<file path="src/rtl/counter_access_arbiter_if.sv">
// rtl/counter_access_arbiter_if.sv - requester and counter-control signal bundle for counter_access_arbiter
interface counter_access_arbiter_if #(
   parameter int WIDTH   = 8,
   parameter int NUM_REQ = 4
);
   logic [NUM_REQ-1:0] req;
   logic [NUM_REQ-1:0] dir;
   logic [WIDTH-1:0]   ctr_count;
   logic               ctr_up;
   logic               ctr_down;
   logic [NUM_REQ-1:0] ack;
   logic               err;
   logic [WIDTH-1:0]   rsp_count;
   logic               busy;

   modport slave (
      input  req, dir, ctr_count,
      output ctr_up, ctr_down, ack, err, rsp_count, busy
   );

   modport master (
      output req, dir, ctr_count,
      input  ctr_up, ctr_down, ack, err, rsp_count, busy
   );
endinterface

</file>
<file path="src/rtl/counter_access_arbiter.sv">
// rtl/counter_access_arbiter.sv - round-robin arbiter sharing one up/down counter among requesters
module counter_access_arbiter #(
   parameter int WIDTH   = 8,
   parameter int NUM_REQ = 4
) (
   input logic                     clk,
   input logic                     rst_n,
   counter_access_arbiter_if.slave bus
);
   localparam int IDX_W = (NUM_REQ > 1) ? $clog2(NUM_REQ) : 1;

   typedef enum logic [1:0] {IDLE, ISSUE, CAPTURE, RESPOND} state_t;

   state_t             state_q;
   logic [IDX_W-1:0]   ptr_q;
   logic [IDX_W-1:0]   win_q;
   logic               sat_q;
   logic               ctr_up_q;
   logic               ctr_down_q;
   logic [NUM_REQ-1:0] ack_q;
   logic               err_q;
   logic [WIDTH-1:0]   rsp_count_q;
   logic               busy_q;

   logic [IDX_W-1:0]   win_d;
   logic               found_d;
   logic               sat_d;
   logic [IDX_W:0]     cand;

   // First requester at or above the pointer, wrapping modulo NUM_REQ.
   always_comb begin
      found_d = 1'b0;
      win_d   = '0;
      cand    = '0;
      for (int i = 0; i < NUM_REQ; i++) begin
         cand = {1'b0, ptr_q} + (IDX_W+1)'(i);
         if (cand >= (IDX_W+1)'(NUM_REQ)) begin
            cand = cand - (IDX_W+1)'(NUM_REQ);
         end
         if (!found_d && bus.req[cand[IDX_W-1:0]]) begin
            found_d = 1'b1;
            win_d   = cand[IDX_W-1:0];
         end
      end
   end

   // Saturation uses the live count, so the counter's init value never matters here.
   assign sat_d = bus.dir[win_d] ? (bus.ctr_count == {WIDTH{1'b1}})
                                 : (bus.ctr_count == {WIDTH{1'b0}});

   always_ff @(posedge clk or negedge rst_n) begin
      if (!rst_n) begin
         state_q     <= IDLE;
         ptr_q       <= '0;
         win_q       <= '0;
         sat_q       <= 1'b0;
         ctr_up_q    <= 1'b0;
         ctr_down_q  <= 1'b0;
         ack_q       <= '0;
         err_q       <= 1'b0;
         rsp_count_q <= '0;
         busy_q      <= 1'b0;
      end else begin
         case (state_q)
            IDLE: begin
               if (found_d) begin
                  win_q      <= win_d;
                  sat_q      <= sat_d;
                  ctr_up_q   <= !sat_d && bus.dir[win_d];
                  ctr_down_q <= !sat_d && !bus.dir[win_d];
                  busy_q     <= 1'b1;
                  state_q    <= ISSUE;
               end
            end
            ISSUE: begin
               ctr_up_q   <= 1'b0;
               ctr_down_q <= 1'b0;
               state_q    <= CAPTURE;
            end
            CAPTURE: begin
               rsp_count_q <= bus.ctr_count;
               ack_q       <= {{(NUM_REQ-1){1'b0}}, 1'b1} << win_q;
               err_q       <= sat_q;
               state_q     <= RESPOND;
            end
            RESPOND: begin
               ack_q   <= '0;
               err_q   <= 1'b0;
               busy_q  <= 1'b0;
               ptr_q   <= (win_q == IDX_W'(NUM_REQ-1)) ? '0 : win_q + IDX_W'(1);
               state_q <= IDLE;
            end
            default: state_q <= IDLE;
         endcase
      end
   end

   assign bus.ctr_up    = ctr_up_q;
   assign bus.ctr_down  = ctr_down_q;
   assign bus.ack       = ack_q;
   assign bus.err       = err_q;
   assign bus.rsp_count = rsp_count_q;
   assign bus.busy      = busy_q;
endmodule

</file>
<file path="src/flat_wrapper.sv">
// flat-port wrapper written by rule: the top's interface ports become plain ports
module counter_access_arbiter_flat 
#(
   parameter int WIDTH   = 8,
   parameter int NUM_REQ = 4
)
  (clk, rst_n, bus_req, bus_dir, bus_ctr_count, bus_ctr_up, bus_ctr_down, bus_ack, bus_err, bus_rsp_count, bus_busy);
  counter_access_arbiter_if #(.WIDTH(WIDTH), .NUM_REQ(NUM_REQ)) bus_i ();
  input logic clk;
  input logic rst_n;
  input wire logic [$bits(bus_i.req)-1:0] bus_req;
  input wire logic [$bits(bus_i.dir)-1:0] bus_dir;
  input wire logic [$bits(bus_i.ctr_count)-1:0] bus_ctr_count;
  output wire logic [$bits(bus_i.ctr_up)-1:0] bus_ctr_up;
  output wire logic [$bits(bus_i.ctr_down)-1:0] bus_ctr_down;
  output wire logic [$bits(bus_i.ack)-1:0] bus_ack;
  output wire logic [$bits(bus_i.err)-1:0] bus_err;
  output wire logic [$bits(bus_i.rsp_count)-1:0] bus_rsp_count;
  output wire logic [$bits(bus_i.busy)-1:0] bus_busy;
  assign bus_i.req = bus_req;
  assign bus_i.dir = bus_dir;
  assign bus_i.ctr_count = bus_ctr_count;
  assign bus_ctr_up = bus_i.ctr_up;
  assign bus_ctr_down = bus_i.ctr_down;
  assign bus_ack = bus_i.ack;
  assign bus_err = bus_i.err;
  assign bus_rsp_count = bus_i.rsp_count;
  assign bus_busy = bus_i.busy;
  counter_access_arbiter #(.WIDTH(WIDTH), .NUM_REQ(NUM_REQ)) u_core (.clk(clk), .rst_n(rst_n), .bus(bus_i));
endmodule
</file>
<file path="config.mk">
export PLATFORM = ihp-sg13g2
export DESIGN_NAME = counter_access_arbiter_flat
export DESIGN_NICKNAME = d
export VERILOG_FILES = /design/src/rtl/counter_access_arbiter_if.sv /design/src/rtl/counter_access_arbiter.sv /design/src/flat_wrapper.sv
export SDC_FILE = /design/constraint.sdc
export NUM_CORES = 1
export LEC_CHECK = 0
export ABC_CLOCK_PERIOD_IN_PS = 1200
export BUFFER_PORTS_ARGS = -buffer_cell sg13g2_buf_1
export CAP_MARGIN = 25
export CORE_UTILIZATION = 42
export DETAILED_ROUTE_END_ITERATION = 7
export PLACE_DENSITY = 0.7
export SYNTH_ARGS = -nofsm -noshare
export SYNTH_HDL_FRONTEND = slang
export SYNTH_SLANG_ARGS = --single-unit
</file>
<file path="constraint.sdc">
create_clock -name clk -period 1.2 [get_ports clk]
set_input_delay 0.24 -clock clk [delete_from_list [all_inputs] [get_ports clk]]
set_output_delay 0.24 -clock clk [all_outputs]
set_load 0.005 [all_outputs]
</file>
<file path="ihp-sg13g2_excerpts/config.mk">
# Excerpt of ihp-sg13g2/config.mk
# A value set with ?= is a default, which the design's own settings replace.
export DONT_USE_CELLS += \
sg13g2_lgcp_1 \
sg13g2_sighold \
sg13g2_slgcp_1 \
sg13g2_dfrbp_2
export IO_PLACER_V ?= Metal2
export IO_PLACER_H ?= Metal3
export MIN_ROUTING_LAYER    ?= Metal2
export MAX_ROUTING_LAYER    ?= Metal5
</file>
<file path="ihp-sg13g2_excerpts/tech.lef">
# Excerpt of ihp-sg13g2/lef/sg13g2_tech.lef
LAYER Metal2
  TYPE ROUTING ;
  DIRECTION VERTICAL ;
  PITCH 0.48 ;
  WIDTH 0.20 ;
END Metal2
LAYER Metal3
  TYPE ROUTING ;
  DIRECTION HORIZONTAL ;
  PITCH 0.42 ;
  WIDTH 0.20 ;
END Metal3
LAYER Metal4
  TYPE ROUTING ;
  DIRECTION VERTICAL ;
  PITCH 0.48 ;
  WIDTH 0.20 ;
END Metal4
LAYER Metal5
  TYPE ROUTING ;
  DIRECTION HORIZONTAL ;
  PITCH 0.42 ;
  WIDTH 0.20 ;
END Metal5
# Excerpt of ihp-sg13g2/lef/sg13g2_stdcell.lef
SITE CoreSite
  CLASS CORE ;
  SIZE 0.48 BY 3.78 ;
END CoreSite
</file>
<file path="ihp-sg13g2_excerpts/setRC.tcl">
# Excerpt of ihp-sg13g2/setRC.tcl
# kohm/um and pF/um, for estimates until the routed wires are extracted.
set_layer_rc -layer Metal2 -resistance 2.53519E-03 -capacitance 1.69121E-04
set_layer_rc -layer Metal3 -resistance 1.54329E-03 -capacitance 1.82832E-04
set_layer_rc -layer Metal4 -resistance 6.31424E-04 -capacitance 1.66454E-04
set_layer_rc -layer Metal5 -resistance 6.84051E-04 -capacitance 8.57431E-05
set_wire_rc -signal -resistance 2.07259E-03 -capacitance 1.73072E-04
set_wire_rc -clock -resistance 2.48603E-03 -capacitance 1.44812E-04
</file>
<file path="ihp-sg13g2_excerpts/cells.lib">
/* Excerpt of the cell library that the flow read, with its values unchanged. It holds, for a
   selection of cell families, the type with the most total area after synthesis of the first run.
   It also covers part of the worst setup path after layout of the first run. Delay tables are given
   for some arcs of that path, cut to the rows and columns near its slews and loads. Where several
   tables fit an arc's edges, the slowest sets its delay; tables that set no delay on this path are
   left out. Everything else is left out. */
/* ihp-sg13g2/lib/sg13g2_stdcell_typ_1p20V_25C.lib */
library (sg13g2_stdcell_typ_1p20V_25C) {
  delay_model : table_lookup;
  capacitive_load_unit (1,pf);
  leakage_power_unit : "1pW";
  time_unit : "1ns";
  voltage_unit : "1V";
  nom_temperature : 25;
  nom_voltage : 1.2;
  operating_conditions (sg13g2_stdcell_typ_1p20V_25C) {
    process : 1;
    temperature : 25;
    voltage : 1.2;
  }
  lu_table_template (TIMING_DELAY_7x7ds1) {
    variable_1 : input_net_transition;
    variable_2 : total_output_net_capacitance;
  }
  cell (sg13g2_a221oi_1) {
    area : 14.5152;
    pin (Y) {
      direction : "output";
      function : "!((A1*A2)+(B1*B2)+C1)";
      timing () {
        related_pin : "A2";
        timing_sense : negative_unate;
        timing_type : combinational;
        when : "(A1 * B1 * !B2 * !C1)";
        cell_rise (TIMING_DELAY_7x7ds1) {
          index_1 ("0.0186, 0.0966");
          index_2 ("0.001, 0.0234");
          values ( \
            "0.118621, 0.318279", \
            "0.148888, 0.349803" \
          );
        }
      }
    }
    pin (A1) {
      direction : "input";
      capacitance : 0.00296655;
    }
    pin (A2) {
      direction : "input";
      capacitance : 0.00300247;
    }
    pin (B1) {
      direction : "input";
      capacitance : 0.00292453;
    }
    pin (B2) {
      direction : "input";
      capacitance : 0.00302059;
    }
    pin (C1) {
      direction : "input";
      capacitance : 0.0028559;
    }
  }
  cell (sg13g2_buf_2) {
    area : 9.072;
    pin (X) {
      direction : "output";
      function : "A";
      timing () {
        related_pin : "A";
        timing_sense : positive_unate;
        timing_type : combinational;
        cell_rise (TIMING_DELAY_7x7ds1) {
          index_1 ("0.0186, 0.0966, 0.174");
          index_2 ("0.001, 0.0468, 0.078");
          values ( \
            "0.0560683, 0.126202, 0.169967", \
            "0.0935084, 0.164723, 0.20844", \
            "0.117733, 0.190429, 0.234213" \
          );
        }
      }
    }
    pin (A) {
      direction : "input";
      capacitance : 0.00261926;
    }
  }
  cell (sg13g2_dfrbpq_1) {
    area : 48.9888;
    cell_leakage_power : 510.516;
    pin (Q) {
      direction : "output";
      function : "IQ";
    }
    pin (CLK) {
      direction : "input";
      capacitance : 0.00276968;
    }
    pin (D) {
      direction : "input";
      capacitance : 0.00141962;
    }
    pin (RESET_B) {
      direction : "input";
      capacitance : 0.00508666;
    }
    ff (IQ,IQN) {
      clear : "RESET_B'";
      clocked_on : "CLK";
      next_state : "D";
    }
  }
  cell (sg13g2_dfrbpq_2) {
    area : 50.8032;
    pin (Q) {
      direction : "output";
      function : "IQ";
      timing () {
        related_pin : "CLK";
        timing_sense : non_unate;
        timing_type : rising_edge;
        cell_rise (TIMING_DELAY_7x7ds1) {
          index_1 ("0.0186, 0.0966");
          index_2 ("0.001, 0.0468, 0.078");
          values ( \
            "0.167479, 0.239245, 0.282804", \
            "0.205028, 0.276785, 0.320311" \
          );
        }
      }
    }
    pin (CLK) {
      direction : "input";
      capacitance : 0.00277906;
    }
    pin (D) {
      direction : "input";
      capacitance : 0.00142328;
    }
    pin (RESET_B) {
      direction : "input";
      capacitance : 0.00513072;
    }
    ff (IQ,IQN) {
      clear : "RESET_B'";
      clocked_on : "CLK";
      next_state : "D";
    }
  }
  cell (sg13g2_mux2_1) {
    area : 18.144;
    cell_leakage_power : 246.339;
    pin (X) {
      direction : "output";
      function : "(!S*A0)+(S*A1)";
    }
    pin (A0) {
      direction : "input";
      capacitance : 0.00278055;
    }
    pin (A1) {
      direction : "input";
      capacitance : 0.00288461;
    }
    pin (S) {
      direction : "input";
      capacitance : 0.00505031;
    }
  }
  cell (sg13g2_mux4_1) {
    area : 38.1024;
    pin (X) {
      direction : "output";
      function : "(A0*(!S0*!S1))+(A1*(S0*!S1))+(A2*(!S0*S1))+(A3*(S0*S1))";
      timing () {
        related_pin : "S0";
        timing_sense : negative_unate;
        timing_type : combinational;
        when : "(A2 * !A3 * S1)";
        cell_fall (TIMING_DELAY_7x7ds1) {
          index_1 ("0.0186, 0.0966, 0.174");
          index_2 ("0.001, 0.0234");
          values ( \
            "0.194835, 0.275779", \
            "0.234428, 0.315231", \
            "0.259685, 0.3404" \
          );
        }
      }
    }
    pin (A0) {
      direction : "input";
      capacitance : 0.0027824;
    }
    pin (A1) {
      direction : "input";
      capacitance : 0.00275974;
    }
    pin (A2) {
      direction : "input";
      capacitance : 0.00278105;
    }
    pin (A3) {
      direction : "input";
      capacitance : 0.00284281;
    }
    pin (S0) {
      direction : "input";
      capacitance : 0.00824878;
    }
    pin (S1) {
      direction : "input";
      capacitance : 0.00501805;
    }
  }
  cell (sg13g2_nand2b_1) {
    area : 9.072;
    pin (Y) {
      direction : "output";
      function : "!(!A_N*B)";
      timing () {
        related_pin : "A_N";
        timing_sense : positive_unate;
        timing_type : combinational;
        cell_rise (TIMING_DELAY_7x7ds1) {
          index_1 ("0.0966, 0.174, 0.3294");
          index_2 ("0.001, 0.0234");
          values ( \
            "0.0854411, 0.151485", \
            "0.106475, 0.173123", \
            "0.136113, 0.205001" \
          );
        }
      }
    }
    pin (A_N) {
      direction : "input";
      capacitance : 0.00224218;
    }
    pin (B) {
      direction : "input";
      capacitance : 0.00302537;
    }
  }
  cell (sg13g2_nor3_2) {
    area : 16.3296;
    pin (Y) {
      direction : "output";
      function : "!(A+B+C)";
      timing () {
        related_pin : "C";
        timing_sense : negative_unate;
        timing_type : combinational;
        cell_rise (TIMING_DELAY_7x7ds1) {
          index_1 ("0.0186, 0.0966, 0.174");
          index_2 ("0.001, 0.0468");
          values ( \
            "0.0462979, 0.253526", \
            "0.0695274, 0.282839", \
            "0.0837911, 0.313448" \
          );
        }
      }
    }
    pin (A) {
      direction : "input";
      capacitance : 0.00575969;
    }
    pin (B) {
      direction : "input";
      capacitance : 0.0057518;
    }
    pin (C) {
      direction : "input";
      capacitance : 0.00557185;
    }
  }
  cell (sg13g2_o21ai_1) {
    area : 9.072;
    cell_leakage_power : 126.64;
    pin (Y) {
      direction : "output";
      function : "!((A1+A2)*B1)";
    }
    pin (A1) {
      direction : "input";
      capacitance : 0.00337155;
    }
    pin (A2) {
      direction : "input";
      capacitance : 0.0033406;
    }
    pin (B1) {
      direction : "input";
      capacitance : 0.00320963;
    }
  }
}
</file>
== Cells and area after synthesis of the first run, for the excerpt's cell types ==
{| class="wikitable"
|+ Cells by type
! cell !! number !! area (sq um)
|-
| dfrbpq_1 || 23 || 1126.7
|-
| mux2_1 || 10 || 181.4
|-
| o21ai_1 || 12 || 108.9
|-
| nand2b_1 || 5 || 45.4
|-
| mux4_1 || 1 || 38.1
|-
| a221oi_1 || 2 || 29.0
|-
| other types (15) || 42 || 375.6
|-
| total || 95 || 1905.1
|}

== Slew, load and delay along the final worst setup path of the first run ==
With extracted wires. A load is pins plus wire; the timer also models wire resistance, so a delay can differ from the table's value at that load.

* Path kind: flip-flop to flip-flop
* Launch clock arrival: 0.1976 ns

{| class="wikitable"
|+ Arcs
! cell !! pins !! edges !! input wire delay (ns) !! input transition (ns) !! output load (pF) !! cell delay (ns) !! output arrival (ns)
|-
| dfrbpq_2 || CLK -> Q || rise -> rise || 0.0000 || 0.0623 || 0.0161 || 0.2120 || 0.4097
|-
| mux2_1 || S -> X || rise -> fall || 0.0003 || 0.0456 || 0.0038 || 0.1585 || 0.5685
|-
| a221oi_1 || A2 -> Y || fall -> rise || 0.0000 || 0.0374 || 0.0044 || 0.1563 || 0.7249
|-
| buf_2 || A -> X || rise -> rise || 0.0000 || 0.1228 || 0.0169 || 0.1264 || 0.8514
|-
| mux4_1 || S0 -> X || rise -> fall || 0.0003 || 0.0478 || 0.0098 || 0.2412 || 1.0929
|-
| nor3_2 || C -> Y || fall -> rise || 0.0001 || 0.0576 || 0.0118 || 0.1075 || 1.2004
|-
| nand2b_1 || A_N -> Y || rise -> rise || 0.0000 || 0.1101 || 0.0023 || 0.0930 || 1.2934
|}

* Arrival: 1.2935 ns
* Required time: 1.2869 ns
* Path slack: -0.0065 ns

==> flow_metrics.py, run 1 <==
metrics = {
    "status": {
        "status": "complete, but fails checks",
        "failed_checks": "negative setup slack",
    },
    "grt": {
        "antenna_found_initial": 0,
        "grt_pass1_vias": 898,
        "overflow": 0,
        "grt_usage_pct": 5.05,
        "grt_start_max_net_pins": 9,
        "grt_pass1_wl_um": 5640,
    },
    "worst_setup_path": {
        "crit_chain": "mux2_1, a221oi_1, buf_2, mux4_1, nor3_2, nand2b_1",
        "r2r_setup_slack_ns": -0.007,
        "cp_slowest_cell": "mux4_1",
        "cp_num_buf_inv": 1,
        "cp-start-kind": "flip-flop",
        "worst_path_largest_cell_delay_ns": 0.24,
        "crit_required_ns": 1.29,
        "critical-path-top-delay-family": "multiplexers",
        "crit_path_end_kind": "flip-flop",
        "crit_arrival_ns": 1.29,
        "critPathMaxFanout": 3,
        "critical_path_class": "flip-flop to flip-flop",
    },
    "die": {
        "row_count": 17,
        "die_area_um2": 10500,
        "initial_core_util_pct": 44.4,
        "nWellTaps": 0,
        "fp.dieW_um": 102,
        "io_pins": 34,
        "die_height_um": 102,
        "coreArea_um2": 4290,
    },
    "timing": {
        "fin_tns_setup_ns": -0.00653,
        "hold_viol_final": 0,
        "slew_violations": 0,
        "drv_fanout": 0,
        "setup_ws_ns": -0.00653,
        "fmax_ghz": 0.829,
        "rsz0062_at_grt": "true",
        "timing.slew.headroom_pct": 86.6,
        "tightest_slew_ns": 0.336,
        "setup_viol": 1,
        "skew_ns": 0.00353,
        "finalCritPeriodShare_pct": 101,
        "period_needed_ns": 1.21,
    },
    "drt": {
        "vias": 817,
        "drt-total-wl_um": 3450,
        "vias_per_cell": 5.52,
        "drtIter0Drc": 26,
        "wl_per_cell_um": 23.3,
        "postRouteAntennaNets": 0,
        "drc": 0,
        "drt_pass1_iterations": 4,
    },
    "clock_network": {
        "numCtsBuffers": 5,
        "cts-root-buf": "buf_2",
        "cts_hold_buf": 0,
        "clk_latency_ns": 0.20,
        "tritoncts": "built",
        "clk_pin_slew_worst_paths_ns": 0.06,
        "clockBufferDepth": 2,
        "cts_num_sinks": 23,
        "h-tree-depth": 2,
    },
    "logic_synthesis": {
        "syn_inst": 95,
        "yosys_warnings": 1,
        "ys_ff_latch": 23,
        "avgSynthCellArea_um2": 20.1,
        "syn_nets": 113,
        "netlist_area_um2": 1910,
        "synth.distinct_cells": 21,
        "ys_seq_area_share_pct": 59.1,
    },
    "final_layout": {
        "drive_gt1_share_pct": 7.43,
        "area.growth.synth_to_final_pct": 21.1,
        "diodes": 0,
        "num-nets-final": 167,
        "final_cell_area_um2": 2310,
        "fin_util_pct": 53.8,
        "fillers": 254,
    },
    "placed_design": {
        "io_buffers": 33,
        "place.gp.congestion": 0.511,
        "place_area_um2": 2220,
        "dpl.hpwl_um": 2840,
    },
    "power_and_ir_drop": {
        "pwr_density_cell_nw_per_um2": 1200,
        "ir_drop_v": 0.00657,
        "fin_total_pwr_mw": 2.77,
        "p_leak_nw": 132,
    },
    "worst_hold_path": {
        "min_path_type": "input pin to flip-flop",
    },
    "run": {
        "maxCapViolCount": 0,
    },
}
==> through the flow <==
step / std cells / setup WS [ns] / hold WS [ns]
CTS: 148 / 0.0151 / 0.241
floorplan: 95 / 0.0350 / 0.272
global placement: 140 / -0.0609 / 0.277
finish: 148 / -0.00653 / 0.250
global route: 148 / -0.0545 / 0.224
detailed placement: 140 / -0.132 / 0.280
==> flip-flops by register name (all words and copies together), names as in the netlist <==
signal / cells
u_core.bus.rsp_count: 8
u_core.bus.ack: 4
u_core.ptr_q: 2
u_core.state_q: 2
u_core.win_q: 2
u_core.bus.busy: 1
u_core.bus.ctr_down: 1
u_core.bus.ctr_up: 1
u_core.bus.err: 1
u_core.sat_q: 1
==> logic make-up (layout without fill, tap and decap cells) <==
kind of cell	count (synthesis)	in the layout	synth area share, %
and+or+nand+nor	33	33	15.1
AOI/OAI and AO/OA	17	17	8.67
xor gates and xnor gates	2	2	1.52
buffers and inverters	8	61	2.95
DFF	23	23	59.1
muxes	12	12	12.6
==> layout make-up <==
cell class / count / area [um2] / share of cell area, %
clock inverter: 1 / 5.44 / 0.236
clock buffer: 5 / 45.4 / 1.97
timing repair buffer: 50 / 365 / 15.8
multi-input combinational: 64 / 737 / 31.9
sequential: 23 / 1130 / 48.9
inverter: 5 / 27.2 / 1.18
==> path summary, 6_finish.rpt <==
kind / start / cells after the start / endpoint
max reg2reg: u_core.ptr_q[1] / 6 / u_core.bus.ctr_down
min reg2reg: u_core.bus.err / 2 / u_core.bus.err
min in group asynchronous: rst_n / 2 / u_core.ptr_q[1]
max: u_core.ptr_q[1] / 6 / u_core.bus.ctr_down
min: bus_ctr_count[3] / 2 / u_core.bus.rsp_count[3]
max in group asynchronous: rst_n / 2 / u_core.state_q[0]
==> power breakdown <==
group | switching [mW] | internal [mW]
Combinational | 0.395 | 0.468
Sequential | 0.132 | 1.54
Clock | 0.149 | 0.0857
Total | 0.676 | 2.09
==> cell usage in the layout (no fill, tap or decap), drive strengths merged <==
cell,instances
mux2,11
nand4,2
nor2,3
nor4,3
nand2b,5
mux4,1
dfrbpq,23
inv,6
nand2,10
o21ai,12
and2,1
nor2b,5
or2,1
buf,55
xor2,2
a221oi,2
a21oi,3
nor3,3
==> synthesized netlist by cell type (all sizes together) <==
| cell | count | area (um2) |
|---|---|---|
| buf | 3 | 29.0 |
| nor4 | 3 | 32.7 |
| nand4 | 2 | 21.8 |
| and2 | 1 | 9.07 |
| nand2b | 5 | 45.4 |
| mux4 | 1 | 38.1 |
| nor2 | 3 | 21.8 |
| o21ai | 12 | 109 |
| mux2 | 11 | 201 |
| xor2 | 2 | 29.0 |
| nor2b | 5 | 49.0 |
| nand2 | 10 | 72.6 |
| a221oi | 2 | 29.0 |
| a21oi | 3 | 27.2 |
| inv | 5 | 27.2 |
| dfrbpq | 23 | 1130 |
| nor3 | 3 | 27.2 |
| or2 | 1 | 9.07 |
==> routing by layer <==
layer,routed length [um],vias to the layer above,global-route usage [%],share of wire [%]
Metal5,0,-,0,0
Metal4,19,0,0,0.55
Metal3,1350,4,7.16,39
Metal2,2080,358,14.0,60
Metal1,-,455,-,-
==> repair_timing <==
action                                  in CTS  in global routing
resized for setup                            1                  2
endpoints found under the setup margin       3                  3
endpoints found under the hold margin        0                  0
setup buffers                                2                  0
pin swaps                                    1                  1
cloned                                       0                  0
No activity file was read; power rests on OpenSTA's default activity.
==> run 2, diff against run 1 <==
==> constraint.sdc (replaced) <==
create_clock -name clk -period 1.2 [get_ports clk]
set_input_delay 0.18 -clock clk [delete_from_list [all_inputs] [get_ports clk]]
set_output_delay 0.18 -clock clk [all_outputs]
set_load 0.005 [all_outputs]
==> flow_metrics.py, run 2 (synthesis results as in run 1) <==
metrics = {
    "status": {
        "failed_checks": "negative setup slack",
        "status": "complete, but fails checks",
    },
    "power_and_ir_drop": {
        "seqPwrFrac_pct": 60.3,
        "swShare_pct": 24.5,
        "p_sw_uw": 680,
        "fin_total_pwr_mw": 2.77,
        "ir_drop_v": 0.00613,
        "internal_power_mw": 2.09,
        "pwr_density_cell_nw_per_um2": 1210,
        "p_leak_nw": 136,
        "comb_power_share_pct": 31.0,
        "p_clk_share_pct": 8.7,
    },
    "worst_hold_path": {
        "min_path_type": "input pin to flip-flop",
    },
    "placed_design": {
        "dpl.hpwl_um": 2870,
        "place_ws_ns": -0.0743,
        "dpl.cell_count": 138,
        "place.gp.congestion": 0.527,
        "place_area_um2": 2210,
        "io_buffers": 33,
    },
    "drt": {
        "vias_per_cell": 5.71,
        "wl_per_cell_um": 24.5,
        "drtIter0Drc": 94,
        "drc": 0,
        "vias": 834,
        "postRouteAntennaNets": 0,
        "drt-total-wl_um": 3570,
        "drt_pass1_iterations": 4,
    },
    "grt": {
        "antenna_found_initial": 0,
        "overflow": 0,
        "grt_start_max_net_pins": 9,
        "grt_pass1_vias": 897,
        "grt_pass1_wl_um": 5700,
        "grt_usage_pct": 5.18,
    },
    "final_layout": {
        "fillers": 244,
        "num-nets-final": 165,
        "instances_no_fill": 146,
        "mostFrequentLayoutCells": "buf_1, dfrbpq_1, o21ai_1",
        "final_cell_area_um2": 2290,
        "largest_reg_flops": 8,
        "diodes": 0,
        "final_common_cell": "buf_1",
        "area.growth.synth_to_final_pct": 20.0,
        "drive_gt1_share_pct": 6.85,
    },
    "clock_network": {
        "numCtsBuffers": 5,
        "cts_num_sinks": 23,
        "h-tree-depth": 2,
        "clockBufferDepth": 2,
        "cts-root-buf": "buf_2",
        "clk_pin_slew_worst_paths_ns": 0.07,
        "clk_latency_ns": 0.20,
        "tritoncts": "built",
    },
    "timing": {
        "timing.slew.headroom_pct": 90.6,
        "finalCritPeriodShare_pct": 102,
        "tightest_slew_ns": 0.235,
        "period_needed_ns": 1.23,
        "rsz0062_at_grt": "true",
        "setup_viol": 3,
        "slew_violations": 0,
        "skew_ns": 0.00758,
        "drv_fanout": 0,
        "fmax_ghz": 0.814,
        "hold_viol_final": 0,
        "setup_ws_ns": -0.0291,
    },
    "worst_setup_path": {
        "critical_path_class": "flip-flop to flip-flop",
        "cp-start-kind": "flip-flop",
        "critPathMaxFanout": 2,
        "crit_path_end_kind": "flip-flop",
        "crit_required_ns": 1.27,
        "crit_arrival_ns": 1.30,
    },
    "die": {
        "nWellTaps": 0,
        "die_area_um2": 10500,
        "io_pins": 34,
        "coreArea_um2": 4290,
        "fp.dieW_um": 102,
        "die_height_um": 102,
        "initial_core_util_pct": 44.4,
        "row_count": 17,
    },
    "run": {
        "maxCapViolCount": 0,
    },
}
run 2: cell types whose count changed in the layout (fill, tap and decap cells not counted), sizes merged:
cell,before,now
buf,55,53
run 2: final timing paths:
check | slack, ns | start | cells past startpoint | endpoint
max in group asynchronous | 0.72 | rst_n | 2 | u_core.bus.busy
min reg2reg | 0.29 | u_core.bus.ack[0] | 2 | u_core.bus.ack[0]
max | -0.03 | u_core.ptr_q[1] | 5 | u_core.sat_q
min in group asynchronous | 0.41 | rst_n | 2 | u_core.bus.rsp_count[6]
min | 0.19 | bus_ctr_count[7] | 2 | u_core.bus.rsp_count[7]
max reg2reg | -0.03 | u_core.ptr_q[1] | 5 | u_core.sat_q
run 2: per-layer routing:
metal | global-route usage, % | wire, um | part of all wire, % | up-vias
Metal3 | 6.68 | 1340 | 38 | 22
Metal5 | 0 | 0 | 0 | -
Metal2 | 15.2 | 2080 | 58 | 358
Metal1 | - | - | - | 454
Metal4 | 0 | 147 | 4.1 | 0
run 2: power by group through the flow:
stage / clock network, mW / registers [mW] / logic, mW
CTS: 0.250 / 1.68 / 0.867
detailed placement: 0 / 1.70 / 0.848
finish: 0.241 / 1.67 / 0.859
global placement: 0 / 1.68 / 0.832
floorplan: 0 / 1.66 / 0.577
global route: 0.278 / 1.70 / 0.970
run 2: layout make-up:
class | count | area (um2) | area share, %
Multi-Input combinational cell | 64 | 729 | 31.9
Clock buffer | 5 | 45.4 | 1.98
Inverter | 5 | 27.2 | 1.19
Clock inverter | 1 | 5.44 | 0.238
Timing Repair Buffer | 48 | 350 | 15.3
Sequential cell | 23 | 1130 | 49.4
run 2: what timing repair did:
| action | 4_1_cts | 5_1_grt |
|---|---|---|
| pin swaps | 1 | 1 |
| hold buffers | 0 | 0 |
| setup endpoints to repair | 3 | 3 |
| gates resized for setup | 1 | 1 |
| setup buffers | 1 | 1 |
| hold endpoints to repair | 0 | 0 |
run 2: worst max-delay path: stages, from the launching register on:
cell and delay (ns):
dfrbpq_2 0.21, mux2_1 0.16, a221oi_1 0.24, mux4_1 0.31, nor2b_2 0.10, nor3_1 0.08
run 2: per-stage QoR:
step           utilization [%]  TNS [ns]  hold slack, ns
5_1_grt                   53.3    -0.180           0.159
3_5_place_dp              51.6    -0.148           0.282
4_1_cts                   53.1  -0.00782           0.178
3_3_place_gp              51.6  -0.00234           0.278
2_1_floorplan                -         0           0.272
6_report                  53.3   -0.0527           0.188
==> run 3, diff against run 2 <==
--- a/config.mk
+++ b/config.mk
@@ -8,6 +8,7 @@
 export ABC_CLOCK_PERIOD_IN_PS = 1200
 export BUFFER_PORTS_ARGS = -buffer_cell sg13g2_buf_1
 export CAP_MARGIN = 25
+export CORE_MARGIN = 20
 export CORE_UTILIZATION = 42
 export DETAILED_ROUTE_END_ITERATION = 7
 export PLACE_DENSITY = 0.7
==> flow_metrics.py, run 3 (synthesis results as in run 1) <==
metrics = {
    "status": {
        "status": "complete, but fails checks",
        "failed_checks": "negative setup slack",
    },
    "drt": {
        "wl_per_cell_um": 25.6,
        "drt_pass1_iterations": 4,
        "vias_per_cell": 5.79,
        "postRouteAntennaNets": 0,
        "drc": 0,
        "drtIter0Drc": 34,
        "drt-total-wl_um": 3710,
        "vias": 840,
    },
    "power_and_ir_drop": {
        "pwr_density_cell_nw_per_um2": 1220,
        "p_leak_nw": 132,
        "comb_power_share_pct": 31.1,
        "p_clk_share_pct": 8.4,
        "swShare_pct": 24.9,
        "internal_power_mw": 2.08,
        "seqPwrFrac_pct": 60.4,
        "ir_drop_v": 0.00860,
        "p_sw_uw": 693,
    },
    "final_layout": {
        "final_common_cell": "buf_1",
        "drive_gt1_share_pct": 6.90,
        "diodes": 0,
        "fin_util_pct": 53.3,
        "num-nets-final": 164,
        "largest_reg_flops": 8,
        "mostFrequentLayoutCells": "buf_1, dfrbpq_1, o21ai_1",
        "area.growth.synth_to_final_pct": 19.9,
        "instances_no_fill": 145,
        "final_cell_area_um2": 2280,
    },
    "timing": {
        "rsz0062_at_grt": "true",
        "finalCritPeriodShare_pct": 102,
        "slew_violations": 0,
        "setup_ws_ns": -0.0210,
        "period_needed_ns": 1.22,
        "skew_ns": 0.00944,
        "fmax_ghz": 0.819,
        "drv_fanout": 0,
        "tightest_slew_ns": 0.307,
        "setup_viol": 3,
        "timing.slew.headroom_pct": 87.8,
        "fin_tns_setup_ns": -0.0377,
        "hold_viol_final": 0,
    },
    "clock_network": {
        "clockBufferDepth": 2,
        "clk_latency_ns": 0.20,
        "h-tree-depth": 2,
        "tritoncts": "built",
        "cts_hold_buf": 0,
        "numCtsBuffers": 5,
        "cts-root-buf": "buf_2",
        "cts_num_sinks": 23,
        "clk_pin_slew_worst_paths_ns": 0.07,
    },
    "grt": {
        "grt_start_max_net_pins": 9,
        "grt_pass1_vias": 916,
        "grt_pass1_wl_um": 5720,
        "antenna_found_initial": 0,
        "overflow": 0,
        "grt_usage_pct": 4.71,
    },
    "die": {
        "fp.dieW_um": 107,
        "die_height_um": 107,
        "io_pins": 34,
        "row_count": 17,
        "coreArea_um2": 4290,
        "initial_core_util_pct": 44.4,
        "die_area_um2": 11500,
        "nWellTaps": 0,
    },
    "run": {
        "maxCapViolCount": 0,
    },
    "worst_setup_path": {
        "rr_endpoint": "u_core.bus.ctr_down",
        "rr_worst_depth": 6,
        "crit_arrival_ns": 1.30,
        "r2r_start": "u_core.ptr_q[1]",
        "cp-start-kind": "flip-flop",
        "worst_path_largest_cell_delay_ns": 0.25,
        "cp_num_buf_inv": 1,
        "crit_path_end_kind": "flip-flop",
        "critPathMaxFanout": 2,
        "r2r_setup_slack_ns": -0.02,
        "cp_slowest_cell": "mux4_1",
        "crit_cells": 6,
        "critical_path_class": "flip-flop to flip-flop",
        "crit_chain": "mux2_1, a221oi_1, buf_2, mux4_1, nor3_2, nand2b_1",
        "crit_required_ns": 1.28,
        "critical-path-top-delay-family": "multiplexers",
        "endpoint": "u_core.bus.ctr_down",
        "cp-startpoint": "u_core.ptr_q[1]",
    },
    "placed_design": {
        "place_area_um2": 2200,
        "dpl.cell_count": 137,
        "io_buffers": 33,
        "place.gp.congestion": 0.539,
        "place_ws_ns": -0.0956,
        "dpl.hpwl_um": 3110,
    },
    "worst_hold_path": {
        "hold_start": "bus_ctr_count[5]",
        "min_path_type": "input pin to flip-flop",
    },
}
## run 3: what timing repair did
action                     4_1_cts  5_1_grt
setup endpoints to repair        3        3
setup buffers                    1        1
pin swaps                        1        1
gates resized for setup          0        2
## run 3: worst register-to-register path: cells and delay by family (launching register included)
kind,cells,stage delay [ns]
buffers and inverters,1,0.13
AND/OR/NAND/NOR,2,0.20
AO/OA/AOI/OAI,1,0.16
multiplexers,2,0.42
flip-flops,1,0.21
## run 3: worst min path at each step
| stage | slack [ns] | end | depth (start not counted) |
|---|---|---|---|
| 2_1_floorplan | 0.27 | u_core.ptr_q[0] | 2 |
| 3_3_place_gp | 0.28 | u_core.bus.err | 2 |
| 3_5_place_dp | 0.28 | u_core.bus.ack[2] | 2 |
| 4_1_cts | 0.19 | u_core.bus.rsp_count[4] | 2 |
| 5_1_grt | 0.18 | u_core.bus.rsp_count[4] | 2 |
| 6_report | 0.20 | u_core.bus.rsp_count[5] | 2 |
## run 3: through the flow
step,hold WS [ns],power (mW)
2_1_floorplan,0.272,2.24
3_3_place_gp,0.278,2.51
3_5_place_dp,0.284,2.55
4_1_cts,0.192,2.79
5_1_grt,0.178,2.95
6_report,0.199,2.78
## run 3: layout make-up
type | count | area (um2)
fill | 256 | 2000
sequential | 23 | 1130
multi-input combinational | 64 | 737
timing repair buffer | 47 | 343
clock buffer | 5 | 45.4
inverter | 5 | 27.2
clock inverter | 1 | 5.44
## run 3: power by group through the flow
stage	clock network [mW]	registers, mW	logic (mW)
finish	0.235	1.68	0.864
global placement	0	1.69	0.814
CTS	0.242	1.68	0.859
global route	0.269	1.71	0.967
floorplan	0	1.66	0.577
detailed placement	0	1.70	0.845
## run 3: metal layers
| metal | track usage, % | wire length [um] |
|---|---|---|
| Metal5 | 0 | 0 |
| Metal4 | 0 | 39 |
| Metal3 | 6.41 | 1420 |
| Metal2 | 13.4 | 2250 |
